## src/rtl/segmented_crc_ctrl_if.sv

```systemverilog
`default_nettype none
// ============================================================================
// Module   : segmented_crc_ctrl_if
// Brief    : Bundle of requester, datapath and result signals around the
//            segmented CRC frame controller.
//            master = controller side, slave = requesters/datapath/consumer.
// Revision : 1.0 - initial release
// ============================================================================
interface segmented_crc_ctrl_if #(
  parameter int N     = 16,
  parameter int LEN_W = 8
);
  // Requester 0
  logic             req0_valid;
  logic [N-1:0]     req0_data;
  logic             req0_last;
  logic             req0_ready;
  // Requester 1
  logic             req1_valid;
  logic [N-1:0]     req1_data;
  logic             req1_last;
  logic             req1_ready;
  // Shared CRC datapath
  logic             crc_clr;
  logic             crc_en;
  logic [N-1:0]     crc_data;
  logic [N-1:0]     crc_result;
  // Result channel
  logic             res_valid;
  logic             res_ready;
  logic [N-1:0]     res_data;
  logic             res_src;
  logic [LEN_W-1:0] res_len;

  modport master (
    input  req0_valid, req0_data, req0_last,
    input  req1_valid, req1_data, req1_last,
    input  crc_result, res_ready,
    output req0_ready, req1_ready,
    output crc_clr, crc_en, crc_data,
    output res_valid, res_data, res_src, res_len
  );

  modport slave (
    output req0_valid, req0_data, req0_last,
    output req1_valid, req1_data, req1_last,
    output crc_result, res_ready,
    input  req0_ready, req1_ready,
    input  crc_clr, crc_en, crc_data,
    input  res_valid, res_data, res_src, res_len
  );
endinterface
`default_nettype wire

```

## src/rtl/segmented_crc_ctrl.sv

```systemverilog
`default_nettype none
// ============================================================================
// Module   : segmented_crc_ctrl
// Brief    : Frame controller and round-robin arbiter for the shared segmented
//            CRC datapath. Grants one requester per frame, clears the datapath,
//            streams words, waits out the pipeline latency and returns the CRC
//            with source ID and saturating word count.
// Revision : 1.0 - initial release
// ============================================================================
module segmented_crc_ctrl #(
  parameter int N     = 16,
  parameter int LAT   = 3,
  parameter int LEN_W = 8
) (
  input  logic                 clk_i,
  input  logic                 rst_ni,
  segmented_crc_ctrl_if.master bus,
  output logic                 busy_o
);

  // Drain counter must hold the value LAT
  localparam int DRAIN_W = $clog2(LAT + 1);
  localparam logic [LEN_W-1:0] CNT_MAX = '1;

  localparam logic [2:0] S_IDLE   = 3'd0;
  localparam logic [2:0] S_CLR    = 3'd1;
  localparam logic [2:0] S_STREAM = 3'd2;
  localparam logic [2:0] S_DRAIN  = 3'd3;
  localparam logic [2:0] S_DONE   = 3'd4;

  logic [2:0]         state_q, state_d;
  logic               src_q, src_d;
  logic               rr_q, rr_d;
  logic [LEN_W-1:0]   cnt_q, cnt_d;
  logic [DRAIN_W-1:0] drain_q, drain_d;
  logic [N-1:0]       hold_q, hold_d;
  logic [N-1:0]       res_data_q, res_data_d;
  logic               res_src_q, res_src_d;
  logic [LEN_W-1:0]   res_len_q, res_len_d;

  logic               any_req;
  logic               grant_pick;
  logic               gnt_valid;
  logic               gnt_last;
  logic [N-1:0]       gnt_data;
  logic               accept;

  assign any_req    = bus.req0_valid | bus.req1_valid;
  // On a tie the round-robin pointer names the winner; otherwise the lone requester wins
  assign grant_pick = (bus.req0_valid & bus.req1_valid) ? rr_q : bus.req1_valid;
  assign gnt_valid  = src_q ? bus.req1_valid : bus.req0_valid;
  assign gnt_last   = src_q ? bus.req1_last  : bus.req0_last;
  assign gnt_data   = src_q ? bus.req1_data  : bus.req0_data;
  assign accept     = (state_q == S_STREAM) & gnt_valid;

  // State register
  always_ff @(posedge clk_i or negedge rst_ni) begin
    if (!rst_ni) begin
      state_q <= S_IDLE;
    end else begin
      state_q <= state_d;
    end
  end

  // Next-state logic
  always_comb begin
    state_d = state_q;
    case (state_q)
      S_IDLE:   if (any_req) state_d = S_CLR;
      S_CLR:    state_d = S_STREAM;
      S_STREAM: if (accept && gnt_last) state_d = S_DRAIN;
      S_DRAIN:  if (drain_q == DRAIN_W'(1)) state_d = S_DONE;
      S_DONE:   if (bus.res_ready) state_d = S_IDLE;
      default:  state_d = S_IDLE;
    endcase
  end

  // Handshake and datapath control outputs decoded from the current state
  always_comb begin
    bus.req0_ready = 1'b0;
    bus.req1_ready = 1'b0;
    bus.crc_clr    = 1'b0;
    bus.crc_en     = 1'b0;
    bus.res_valid  = 1'b0;
    case (state_q)
      S_CLR:    bus.crc_clr = 1'b1;
      S_STREAM: begin
        bus.req0_ready = ~src_q;
        bus.req1_ready = src_q;
        bus.crc_en     = gnt_valid;
      end
      S_DONE:   bus.res_valid = 1'b1;
      default:  ;
    endcase
    // Live word while accepting, otherwise the last word handed over
    bus.crc_data = accept ? gnt_data : hold_q;
  end

  assign busy_o       = (state_q != S_IDLE);
  assign bus.res_data = res_data_q;
  assign bus.res_src  = res_src_q;
  assign bus.res_len  = res_len_q;

  // Next values for grant, counters and result capture
  always_comb begin
    src_d      = src_q;
    rr_d       = rr_q;
    cnt_d      = cnt_q;
    drain_d    = drain_q;
    hold_d     = hold_q;
    res_data_d = res_data_q;
    res_src_d  = res_src_q;
    res_len_d  = res_len_q;
    case (state_q)
      S_IDLE: begin
        if (any_req) begin
          src_d = grant_pick;
          cnt_d = '0;
        end
      end
      S_STREAM: begin
        if (accept) begin
          hold_d = gnt_data;
          if (cnt_q != CNT_MAX) cnt_d = cnt_q + LEN_W'(1);
          if (gnt_last) drain_d = DRAIN_W'(LAT);
        end
      end
      S_DRAIN: begin
        drain_d = drain_q - DRAIN_W'(1);
        // Last word has now propagated through the datapath pipeline
        if (drain_q == DRAIN_W'(1)) begin
          res_data_d = bus.crc_result;
          res_len_d  = cnt_q;
          res_src_d  = src_q;
        end
      end
      S_DONE: begin
        if (bus.res_ready) rr_d = ~res_src_q;
      end
      default: ;
    endcase
  end

  // Grant, counter and result registers
  always_ff @(posedge clk_i or negedge rst_ni) begin
    if (!rst_ni) begin
      src_q      <= 1'b0;
      rr_q       <= 1'b0;
      cnt_q      <= '0;
      drain_q    <= '0;
      hold_q     <= '0;
      res_data_q <= '0;
      res_src_q  <= 1'b0;
      res_len_q  <= '0;
    end else begin
      src_q      <= src_d;
      rr_q       <= rr_d;
      cnt_q      <= cnt_d;
      drain_q    <= drain_d;
      hold_q     <= hold_d;
      res_data_q <= res_data_d;
      res_src_q  <= res_src_d;
      res_len_q  <= res_len_d;
    end
  end

endmodule
`default_nettype wire

```

## src/flat_wrapper.sv

```systemverilog
// flat-port wrapper written by rule: the top's interface ports become plain ports
module segmented_crc_ctrl_flat 
#(
  parameter int N     = 16,
  parameter int LAT   = 3,
  parameter int LEN_W = 8
)
  (clk_i, rst_ni, busy_o, bus_req0_valid, bus_req0_data, bus_req0_last, bus_req1_valid, bus_req1_data, bus_req1_last, bus_crc_result, bus_res_ready, bus_req0_ready, bus_req1_ready, bus_crc_clr, bus_crc_en, bus_crc_data, bus_res_valid, bus_res_data, bus_res_src, bus_res_len);
  segmented_crc_ctrl_if #(.N(N), .LEN_W(LEN_W)) bus_i ();
  input  logic clk_i;
  input  logic rst_ni;
  output logic busy_o;
  input wire logic [$bits(bus_i.req0_valid)-1:0] bus_req0_valid;
  input wire logic [$bits(bus_i.req0_data)-1:0] bus_req0_data;
  input wire logic [$bits(bus_i.req0_last)-1:0] bus_req0_last;
  input wire logic [$bits(bus_i.req1_valid)-1:0] bus_req1_valid;
  input wire logic [$bits(bus_i.req1_data)-1:0] bus_req1_data;
  input wire logic [$bits(bus_i.req1_last)-1:0] bus_req1_last;
  input wire logic [$bits(bus_i.crc_result)-1:0] bus_crc_result;
  input wire logic [$bits(bus_i.res_ready)-1:0] bus_res_ready;
  output wire logic [$bits(bus_i.req0_ready)-1:0] bus_req0_ready;
  output wire logic [$bits(bus_i.req1_ready)-1:0] bus_req1_ready;
  output wire logic [$bits(bus_i.crc_clr)-1:0] bus_crc_clr;
  output wire logic [$bits(bus_i.crc_en)-1:0] bus_crc_en;
  output wire logic [$bits(bus_i.crc_data)-1:0] bus_crc_data;
  output wire logic [$bits(bus_i.res_valid)-1:0] bus_res_valid;
  output wire logic [$bits(bus_i.res_data)-1:0] bus_res_data;
  output wire logic [$bits(bus_i.res_src)-1:0] bus_res_src;
  output wire logic [$bits(bus_i.res_len)-1:0] bus_res_len;
  assign bus_i.req0_valid = bus_req0_valid;
  assign bus_i.req0_data = bus_req0_data;
  assign bus_i.req0_last = bus_req0_last;
  assign bus_i.req1_valid = bus_req1_valid;
  assign bus_i.req1_data = bus_req1_data;
  assign bus_i.req1_last = bus_req1_last;
  assign bus_i.crc_result = bus_crc_result;
  assign bus_i.res_ready = bus_res_ready;
  assign bus_req0_ready = bus_i.req0_ready;
  assign bus_req1_ready = bus_i.req1_ready;
  assign bus_crc_clr = bus_i.crc_clr;
  assign bus_crc_en = bus_i.crc_en;
  assign bus_crc_data = bus_i.crc_data;
  assign bus_res_valid = bus_i.res_valid;
  assign bus_res_data = bus_i.res_data;
  assign bus_res_src = bus_i.res_src;
  assign bus_res_len = bus_i.res_len;
  segmented_crc_ctrl #(.N(N), .LAT(LAT), .LEN_W(LEN_W)) u_core (.clk_i(clk_i), .rst_ni(rst_ni), .bus(bus_i), .busy_o(busy_o));
endmodule
```

## config.mk

```make
export PLATFORM = ihp-sg13g2
export DESIGN_NAME = segmented_crc_ctrl_flat
export DESIGN_NICKNAME = d
export VERILOG_FILES = /design/src/rtl/segmented_crc_ctrl_if.sv /design/src/rtl/segmented_crc_ctrl.sv /design/src/flat_wrapper.sv
export SDC_FILE = /design/constraint.sdc
export NUM_CORES = 1
export LEC_CHECK = 0
export BUFFER_PORTS_ARGS = -buffer_cell sg13g2_buf_1
export CORE_MARGIN = 20
export CORE_UTILIZATION = 40
export CTS_BUF_LIST = sg13g2_buf_4 sg13g2_buf_8
export DETAILED_ROUTE_END_ITERATION = 6
export HOLD_SLACK_MARGIN = 0.02
export PLACE_DENSITY_LB_ADDON = 0.15
export SLEW_MARGIN = 40
export SYNTH_ARGS = -nofsm -noshare
export SYNTH_HDL_FRONTEND = slang
export SYNTH_SLANG_ARGS = --single-unit
```

## constraint.sdc

```tcl
create_clock -name clk_i -period 1.1 [get_ports clk_i]
set_clock_uncertainty 0.05 [all_clocks]
set_input_delay 0.165 -clock clk_i [delete_from_list [all_inputs] [get_ports clk_i]]
set_output_delay 0.165 -clock clk_i [all_outputs]
set_load 0.02 [all_outputs]
```

==> results of run 1 <==
cells in the mapped netlist:
library cell,instances,area share [%]
or2_1,1,0.19
and2_1,6,1.1
mux2_1,24,9.0
nand2_1,26,3.9
dfrbpq_1,56,57
or3_2,1,0.30
a21o_1,5,1.3
nor2b_1,18,3.4
a21oi_1,22,4.1
nor2_1,6,0.90
nor4_1,1,0.23
nor2_2,2,0.45
buf_2,3,0.56
buf_1,4,0.60
mux2_2,2,0.83
nand3_1,12,2.3
inv_1,10,1.1
nand2b_1,3,0.56
nand4_1,3,0.68
buf_4,6,1.8
o21ai_1,40,7.5
a22oi_1,3,0.68
nand3b_1,2,0.53
nor3_1,5,0.94
worst max-delay path, stage by stage, from the launching register on:
cell and delay [ns]:
dfrbpq_2 0.19, nor2b_2 0.11, nand2_2 0.06, a21o_2 0.18, buf_1 0.10, buf_8 0.09, o21ai_1 0.09, buf_2 0.12
sequential cells by signal (all words and copies together) (netlist names):
signal	cells
u_core.state_q	3
u_core.cnt_q	8
u_core.hold_q	16
u_core.drain_q	2
u_core.bus.res_data	16
u_core.bus.res_len	8
u_core.rr_q	1
u_core.src_q	1
u_core.bus.res_src	1
repair_timing:
item / in CTS / in global routing
gates resized for setup: 76 / 19
setup buffers: 18 / 7
setup endpoints to repair: 48 / 61
pin swaps: 11 / 10
power groups by stage:
stage	Combinational (mW)	Clock [mW]	Sequential [mW]
finish	4.16	0.763	4.18
global route	4.54	0.864	4.24
CTS	4.05	0.787	4.18
detailed placement	3.36	0	4.22
global placement	3.32	0	4.20
floorplan	1.79	0	4.46
how the worst max path moves through the flow:
stage          slack [ns]  cells after the start          endpoint
4_1_cts             -0.30                      7   bus_crc_data[5]
3_5_place_dp        -0.08                      7  bus_crc_data[13]
6_report            -0.30                      7  bus_crc_data[14]
3_3_place_gp        -0.05                      7   bus_crc_data[5]
5_1_grt             -0.37                      8   bus_crc_data[5]
2_1_floorplan       -0.07                      7   bus_crc_data[0]
kinds of logic (layout without fill, tap and decap cells):
family          Yosys count  in the layout  share of synthesized area, %
simple gates             86             86                          15.5
compound gates           70             70                          13.7
flops                    56             56                          56.9
mux                      26             26                          9.86
buf+inv                  23            223                          4.10
area by class of cell:
| type | instances | area [sq um] | share of cell area (%) |
|---|---|---|---|
| multi-input combinational | 182 | 1980 | 28.6 |
| clock buffer | 9 | 131 | 1.89 |
| inverter | 10 | 61.7 | 0.892 |
| sequential | 56 | 2750 | 39.7 |
| clock inverter | 7 | 38.1 | 0.551 |
| timing repair buffer | 197 | 1960 | 28.4 |
stage by stage:
| step | utilization (%) | total power [mW] | instance area, sq um | cells | setup slack [ns] |
|---|---|---|---|---|---|
| 2_1_floorplan | - | 6.26 | 4850 | 261 | -0.0671 |
| 3_3_place_gp | 53.1 | 7.52 | 6150 | 429 | -0.0541 |
| 3_5_place_dp | 53.1 | 7.58 | 6150 | 429 | -0.0800 |
| 4_1_cts | 58.9 | 9.01 | 6830 | 462 | -0.295 |
| 5_1_grt | 59.7 | 9.64 | 6910 | 461 | -0.371 |
| 6_report | 59.7 | 9.10 | 6910 | 461 | -0.297 |
routing by layer:
| layer | GRT usage (%) | up-vias | share of wire, % |
|---|---|---|---|
| Metal1 | - | 1346 | - |
| Metal2 | 16.3 | 1038 | 53 |
| Metal3 | 10.4 | 28 | 45 |
| Metal4 | 0.0628 | 0 | 1.6 |
| Metal5 | 0 | - | 0 |
==> summary.txt, run 1 <==
CP Capture Type: output port
Max FO, Critical Path: 8
Reg2Reg Launch Point: u_core.state_q[1]
Seq cells post-synth: 56
Syn_area_per_cell: 18.5 sq um
Worst slew margin: 91.0%
Worst EP arrival: 1.18 ns
Switching share of total power: 30.5%
# IOs: 102
Clock latency on the worst-skew pair: 0.23 ns
Clk root buf: buf_4
Hold slack final: 0.0701 ns
Detail Route Metal4 WL: 168 microns
Share of power burned in registers: 45.9%
GPL Wtd Cong: 0.558
Critical Path Start: u_core.state_q[1]
Worst vdd ir: 0.0178 V
Die height: 150 microns
Max-fanout violation count: 0
Yosys warning count: 1
# DRC: 0
Hpwl dp: 8.44 mm
Initial antenna violation count: 0
Initial core utilization: 41.6%
Clock Pin Slew Worst Setup and Hold Paths: 0.05 ns
Worst-margin pin slew: 0.226 ns
Core ar.: 11600 sq um
CP Class: reg2out
Setup TNS: -9.80 ns
WL Metal2: 5.66 mm
CTS tree: done
Pint: 6.33 mW
Clock power share: 8.4%
Worst EP required: 0.88 ns
CTS Hold Buffers Added: 0
Final Cycle Share: 127%
RR Endpoint: u_core.bus.res_data[11]
RSZ-0062 raised after global routing: yes
Max-Cap Viols: 0
Tap cells: 0
Filler cells: 626
Switch Pwr: 2.77 mW
Flop2flop setup slack: -0.18 ns
Synth Cell Area: 4820 sq um
IO Port Bufs: 101
Die ar.: 22400 sq um
Die width: 150 microns
Pwr dens: 1320 nW/um^2
Syn Inst Count: 261
First-pass GRT wire length: 16.2 mm
Grt total ovfl: 0
Fin nets: 511
H-tree depth: 3
Hold Fails Final Rpt: 0
Fraction of layout cells with a size suffix above 1: 22.1%
Vias per cell: 5.23
Cell variety after synth: 24
Post-route ant nets: 0
Startpoint of the worst hold path: bus_crc_result[6]
Pleak: 339 nW
Combinational share of power: 45.7%
Hold EP: u_core.bus.res_data[6]
Max frequency: 716 MHz
Total track usage: 6.52%
Tmin final: 1.40 ns
Routed wl Metal3: 4.79 mm
Hold path cells: 2
Vias in the first global route: 2504
Status: complete, but fails checks
Failing checks: negative setup slack
Worst setup SP type: flip-flop
Commonest non-fill, non-tap cells in the layout: buf_1, dfrbpq_1, o21ai_1
TritonCTS Buffers: 9
Hold Crit Class: in2reg
Wire per inst: 23.0 microns
Initial DRT Pass Iterations: 4
Synthesized Nets: 316
Most common cell after layout, fill and taps aside: buf_1
Routed vias: 2412
Site Rows: 28
Routed wire length: 10.6 mm
1st-iter DRT viols: 90
Pin count of the biggest net entering global routing: 9
Area grow syn2layout: 43.4%
Final setup viols: 53
Reg2Reg Depth: 8
PnR worst setup slack: -0.297 ns
Fin. max-slew vios: 0
CTS max path bufs: 2
Clock sinks: 56
Seq/Total Area, Yosys: 56.9%
Antenna diodes: 0
Note: power is estimated with default switching activity, not from simulation.
==> run 2: changes to the inputs <==
- RECOVER_POWER: not set -> 25
==> run 2 against run 1 <==
  * The run still ends with negative setup slack unresolved
  * Die area unchanged
  * Register-to-register slack barely moved
  * Global-route usage is the same
  * Critical path depth did not move
  * Largest cell class unchanged
  * Largest power group unchanged
  * Highest routed layer unchanged
==> summary.txt, run 2 (synthesized netlist as in run 1, its figures left out) <==
# IOs: 102 (unchanged)
Clock Pin Slew Worst Setup and Hold Paths: 0.05 ns (about the same)
Final Cycle Share: 127% (about the same)
Metal3 Use GR: 10.4% (unchanged)
Critical Path Start: u_core.state_q[1] (unchanged)
Top Usage Layer GRT: Metal2 (unchanged)
First-pass GRT wire length: 16.2 mm (unchanged)
Clock latency on the worst-skew pair: 0.23 ns (about the same)
Pin count of the biggest net entering global routing: 9 (unchanged)
PnR Total Power: 9.09 mW (was 9.10 mW)
Max-fanout violation count: 0 (unchanged)
Max FO, Critical Path: 8 (unchanged)
CTS tree: done (unchanged)
Worst-margin pin slew: 0.257 ns (was 0.226 ns)
Final setup viols: 53 (unchanged)
CP Class: reg2out (unchanged)
1st-iter DRT viols: 100 (was 90)
PnR worst setup slack: -0.298 ns (was -0.297 ns)
Vias in the first global route: 2504 (unchanged)
Vias per cell: 5.22 (was 5.23)
Post-route ant nets: 0 (unchanged)
CP endpoint: bus_crc_data[14] (unchanged)
Worst EP arrival: 1.18 ns (about the same)
Initial antenna violation count: 0 (unchanged)
Tmin final: 1.40 ns (about the same)
Initial DRT Pass Iterations: 4 (unchanged)
Routed vias: 2406 (was 2412)
Buf/Inv on CP: 3 (unchanged)
Fin nets: 511 (unchanged)
Worst path slowest cell: dfrbpq_2 (unchanged)
Area grow syn2layout: 42.7% (was 43.4%)
Reg2Reg Launch Point: u_core.state_q[1] (unchanged)
CTS Hold Buffers Added: 0 (unchanged)
CP delay by family, top: buffers and inverters (unchanged)
Pwr dens: 1320 nW/um^2 (about the same)
Worst setup SP type: flip-flop (unchanged)
# DRC: 0 (unchanged)
Routed wire length: 10.6 mm (about the same)
Worst-path cell chain: nor2b_2 > nand2_2 > a21o_2 > buf_1 > buf_8 > o21ai_1 > buf_2 (unchanged)
CP Capture Type: output port (unchanged)
Pleak: 340 nW (was 339 nW)
Site Rows: 28 (unchanged)
RSZ-0062 raised after global routing: yes (unchanged)
Fin. max-slew vios: 0 (unchanged)
Die height: 150 microns (unchanged)
Die ar.: 22400 sq um (unchanged)
Wire per inst: 23.1 microns (was 23.0 microns)
Die width: 150 microns (unchanged)
IO Port Bufs: 101 (unchanged)
Reg2Reg Depth: 8 (unchanged)
Placed cell count: 429 (unchanged)
Hpwl dp: 8.44 mm (unchanged)
TritonCTS Buffers: 9 (unchanged)
Design area: 6880 sq um (was 6910 sq um)
Worst stage delay on the critical path: 0.19 ns (about the same)
Clock sinks: 56 (unchanged)
Tap cells: 0 (unchanged)
Antenna diodes: 0 (unchanged)
Fraction of layout cells with a size suffix above 1: 21.3% (was 22.1%)
Worst vdd ir: 0.0179 V (was 0.0178 V)
H-tree depth: 3 (unchanged)
Hold slack final: 0.0698 ns (was 0.0701 ns)
GRT Metal2 Usage: 16.3% (unchanged)
Hold Fails Final Rpt: 0 (unchanged)
Hold Crit Class: in2reg (unchanged)
Core ar.: 11600 sq um (unchanged)
Worst EP required: 0.88 ns (about the same)
Stages on the worst setup path: 7 (unchanged)
Initial core utilization: 41.6% (unchanged)
Pre-CTS WS: -0.0800 ns (unchanged)
Flop2flop setup slack: -0.18 ns (about the same)
Placed Area: 6150 sq um (unchanged)
Grt total ovfl: 0 (unchanged)
Total track usage: 6.52% (unchanged)
RR Endpoint: u_core.bus.res_data[11] (unchanged)
Metal4 usage: 0.0628% (unchanged)
Multi-input logic area: 1980 sq um (unchanged)
Worst slew margin: 89.7% (was 91.0%)
Max-Cap Viols: 0 (unchanged)
Max frequency: 715 MHz (was 716 MHz)
CTS max path bufs: 2 (unchanged)
Sequential Area: 2750 sq um (unchanged)
Failing checks: negative setup slack (unchanged)
Clk root buf: buf_4 (unchanged)
Commonest non-fill, non-tap cells in the layout: buf_1, dfrbpq_1, o21ai_1 (unchanged)
Finished Layout Cells: 461 (unchanged)
Most common cell after layout, fill and taps aside: buf_1 (unchanged)
Status: complete, but fails checks (unchanged)
Filler cells: 630 (was 626)
GPL Wtd Cong: 0.558 (unchanged)
## run 2: cell types whose count changed in the layout (fill, tap and decap cells not counted)
cell   previous run  this run
buf_2            31        29
buf_8            25        23
buf_1           136       140
## run 2: where the power goes
part | internal [mW] | total, mW | switching, mW
Clock | 0.322 | 0.764 | 0.442
Sequential | 3.95 | 4.18 | 0.224
Combinational | 2.05 | 4.15 | 2.11
Total | 6.32 | 9.09 | 2.77
## run 2: worst reg2reg max path: stages (launching register included)
cell and delay, ns:
dfrbpq_2 0.19, buf_1 0.09, buf_2 0.09, nand2b_1 0.07
buf_1 0.09, nor3_2 0.09, and2_2 0.21, buf_8 0.13
mux2_1 0.16
## run 2: timing repair
item / CTS / global route
setup buffers: 18 / 7
resized for setup: 76 / 19
pin swaps: 11 / 10
setup endpoints to repair: 48 / 61
## run 2: worst min-delay path by stage
stage                                 start                     end  slack [ns]  cells after the start
after floorplan                      rst_ni  u_core.bus.res_data[0]        0.21                      0
after global placement    u_core.hold_q[12]       u_core.hold_q[12]        0.23                      2
after detailed placement        u_core.rr_q             u_core.rr_q        0.23                      2
after CTS                 bus_crc_result[8]  u_core.bus.res_data[8]        0.06                      2
after global routing      bus_crc_result[2]  u_core.bus.res_data[2]        0.05                      2
final                     bus_crc_result[6]  u_core.bus.res_data[6]        0.07                      2
## run 2: final cells by class
| cell class | instances | area share (%) |
|---|---|---|
| Clock buffer | 9 | 1.90 |
| Clock inverter | 7 | 0.554 |
| Inverter | 10 | 0.897 |
| Multi-Input combinational cell | 182 | 28.7 |
| Sequential cell | 56 | 39.9 |
| Timing Repair Buffer | 197 | 28.0 |
## run 2: layer usage
| layer | routed length [microns] | vias up |
|---|---|---|
| Metal2 | 5670 | 1034 |
| Metal3 | 4790 | 26 |
| Metal1 | - | 1346 |
| Metal5 | 0 | - |
| Metal4 | 159 | 0 |
## run 2: metrics by stage
stage | TNS (ns) | utilization, %
floorplan | -1.67 | -
global placement | -0.641 | 53.1
detailed placement | -1.65 | 53.1
CTS | -7.32 | 58.9
global route | -13.08 | 59.4
finish | -9.80 | 59.4
==> run 3: changes to the inputs <==
- CORE_UTILIZATION: 40 -> 30
==> run 3 against run 2 <==
  * The flow still finishes with violations (negative setup slack)
  * Combinational power rose by 4%
  * Routed wire length rose by 4.4%
  * Via count rose by 3.4%
  * Power rose by 1.7%
  * Critical endpoint is now bus_crc_data[7]
  * Sequential cell count did not move
  * Worst hold slack got worse by 0.0066 ns
==> summary.txt, run 3 (synthesized netlist as in run 1, its figures left out) <==
Pwr dens: 1310 nW/um^2 (was 1320 nW/um^2)
Clock latency on the worst-skew pair: 0.24 ns (was 0.23 ns)
RSZ-0062 raised after global routing: yes (unchanged)
Tap cells: 0 (unchanged)
Final Cycle Share: 126% (was 127%)
Pre-CTS WS: -0.0604 ns (was -0.0800 ns)
Routed wire length: 11.1 mm (was 10.6 mm)
CP Capture Type: output port (unchanged)
PnR worst setup slack: -0.288 ns (was -0.298 ns)
Hold Fails Final Rpt: 0 (unchanged)
# IOs: 102 (unchanged)
Fraction of layout cells with a size suffix above 1: 22.7% (was 21.3%)
Pleak: 552 nW (was 340 nW)
Multi-input logic area: 1980 sq um (about the same)
Flop2flop setup slack: -0.25 ns (was -0.18 ns)
Filler cells: 958 (was 630)
1st-iter DRT viols: 82 (was 100)
Metal4 usage: 0% (was 0.0628%)
Commonest non-fill, non-tap cells in the layout: buf_1, dfrbpq_1, o21ai_1 (unchanged)
Total track usage: 5.45% (was 6.52%)
Reg2Reg Launch Point: u_core.state_q[1] (unchanged)
Vias in the first global route: 2697 (was 2504)
Failing checks: negative setup slack (unchanged)
Die width: 167 microns (was 150 microns)
Worst setup SP type: flip-flop (unchanged)
H-tree depth: 3 (unchanged)
Initial core utilization: 31.6% (was 41.6%)
GRT Metal2 Usage: 12.8% (was 16.3%)
Worst-margin pin slew: 0.213 ns (was 0.257 ns)
CTS Hold Buffers Added: 0 (unchanged)
Sequential Area: 2750 sq um (unchanged)
Final setup viols: 55 (was 53)
Initial antenna violation count: 0 (unchanged)
Tmin final: 1.39 ns (was 1.40 ns)
CTS tree: done (unchanged)
IO Port Bufs: 101 (unchanged)
Reg2Reg Depth: 10 (was 8)
Area grow syn2layout: 46.6% (was 42.7%)
Vias per cell: 5.27 (was 5.22)
Site Rows: 32 (was 28)
Pin count of the biggest net entering global routing: 9 (unchanged)
Max frequency: 720 MHz (was 715 MHz)
CTS max path bufs: 2 (unchanged)
Hold Crit Class: in2reg (unchanged)
Worst EP required: 0.88 ns (about the same)
Clock Pin Slew Worst Setup and Hold Paths: 0.05 ns (about the same)
GPL Wtd Cong: 0.558 (about the same)
TritonCTS Buffers: 9 (unchanged)
Clock sinks: 56 (unchanged)
Die ar.: 27800 sq um (was 22400 sq um)
Clk root buf: buf_4 (unchanged)
Core ar.: 15300 sq um (was 11600 sq um)
Fin. max-slew vios: 0 (unchanged)
CP Class: reg2out (unchanged)
Fin nets: 522 (was 511)
Wire per inst: 23.5 microns (was 23.1 microns)
Grt total ovfl: 0 (unchanged)
Status: complete, but fails checks (unchanged)
Max-fanout violation count: 0 (unchanged)
Startpoint of the worst hold path: bus_crc_result[1] (was bus_crc_result[6])
RR Endpoint: u_core.bus.res_data[7] (was u_core.bus.res_data[11])
Most common cell after layout, fill and taps aside: buf_1 (unchanged)
Hpwl dp: 8.63 mm (was 8.44 mm)
Routed vias: 2489 (was 2406)
Worst vdd ir: 0.0113 V (was 0.0179 V)
Top Usage Layer GRT: Metal2 (unchanged)
First-pass GRT wire length: 17.2 mm (was 16.2 mm)
Hold path cells: 2 (unchanged)
PnR Total Power: 9.25 mW (was 9.09 mW)
Initial DRT Pass Iterations: 4 (unchanged)
Post-route ant nets: 0 (unchanged)
# DRC: 0 (unchanged)
Antenna diodes: 0 (unchanged)
Setup TNS: -11.68 ns (was -9.80 ns)
Die height: 167 microns (was 150 microns)
Max-Cap Viols: 0 (unchanged)
Hold EP: u_core.bus.res_data[1] (was u_core.bus.res_data[6])
Metal3 Use GR: 9.31% (was 10.4%)
Worst EP arrival: 1.17 ns (was 1.18 ns)
Max FO, Critical Path: 6 (was 8)
Worst slew margin: 91.5% (was 89.7%)
[run 3: how the worst max path moves through the flow]
stage / startpoint / end / slack, ns / depth (start not counted)
global placement: u_core.state_q[1] / bus_crc_data[2] / -0.05 / 7
CTS: u_core.state_q[1] / bus_crc_data[7] / -0.29 / 7
global route: u_core.state_q[1] / bus_crc_data[1] / -0.38 / 7
finish: u_core.state_q[1] / bus_crc_data[7] / -0.29 / 7
floorplan: u_core.state_q[1] / bus_crc_data[0] / -0.07 / 7
detailed placement: u_core.state_q[1] / bus_crc_data[7] / -0.06 / 7
[run 3: layout make-up]
class	instances	share of cell area (%)
Timing Repair Buffer	208	29.8
Multi-Input combinational cell	182	28.1
Inverter	10	0.873
Clock inverter	7	0.539
Clock buffer	9	1.85
Sequential cell	56	38.9
[run 3: metal layers]
layer / routed length (microns) / part of all wire, % / vias to the layer above
Metal1: - / - / 1367
Metal2: 5480 / 49 / 1078
Metal3: 5390 / 49 / 44
Metal4: 231 / 2.1 / 0
Metal5: 0 / 0 / -
[run 3: repair_timing]
action	4_1_cts	5_1_grt
resized for setup	71	23
setup buffers	32	7
endpoints found under the setup margin	42	61
hold endpoints to repair	0	0
pin swaps	4	6
[run 3: metrics by stage]
stage / cells / util [%] / cell area [sq um] / hold slack, ns
2_1_floorplan: 261 / - / 4850 / 0.212
3_3_place_gp: 430 / 40.8 / 6230 / 0.225
3_5_place_dp: 430 / 40.8 / 6230 / 0.230
4_1_cts: 470 / 45.6 / 6960 / 0.0502
5_1_grt: 472 / 46.3 / 7070 / 0.0331
6_report: 472 / 46.3 / 7070 / 0.0632
[run 3: power by group]
| group | switching, mW | internal (mW) |
|---|---|---|
| clock network | 0.440 | 0.322 |
| registers | 0.232 | 3.95 |
| logic | 2.14 | 2.16 |
[run 3: worst max-delay path: stages (launching register included)]
cell      delay [ns]
dfrbpq_2        0.20
nor2b_2         0.12
nand2_2         0.06
a21o_2          0.16
buf_8           0.10
buf_16          0.08
o21ai_1         0.10
buf_2           0.13
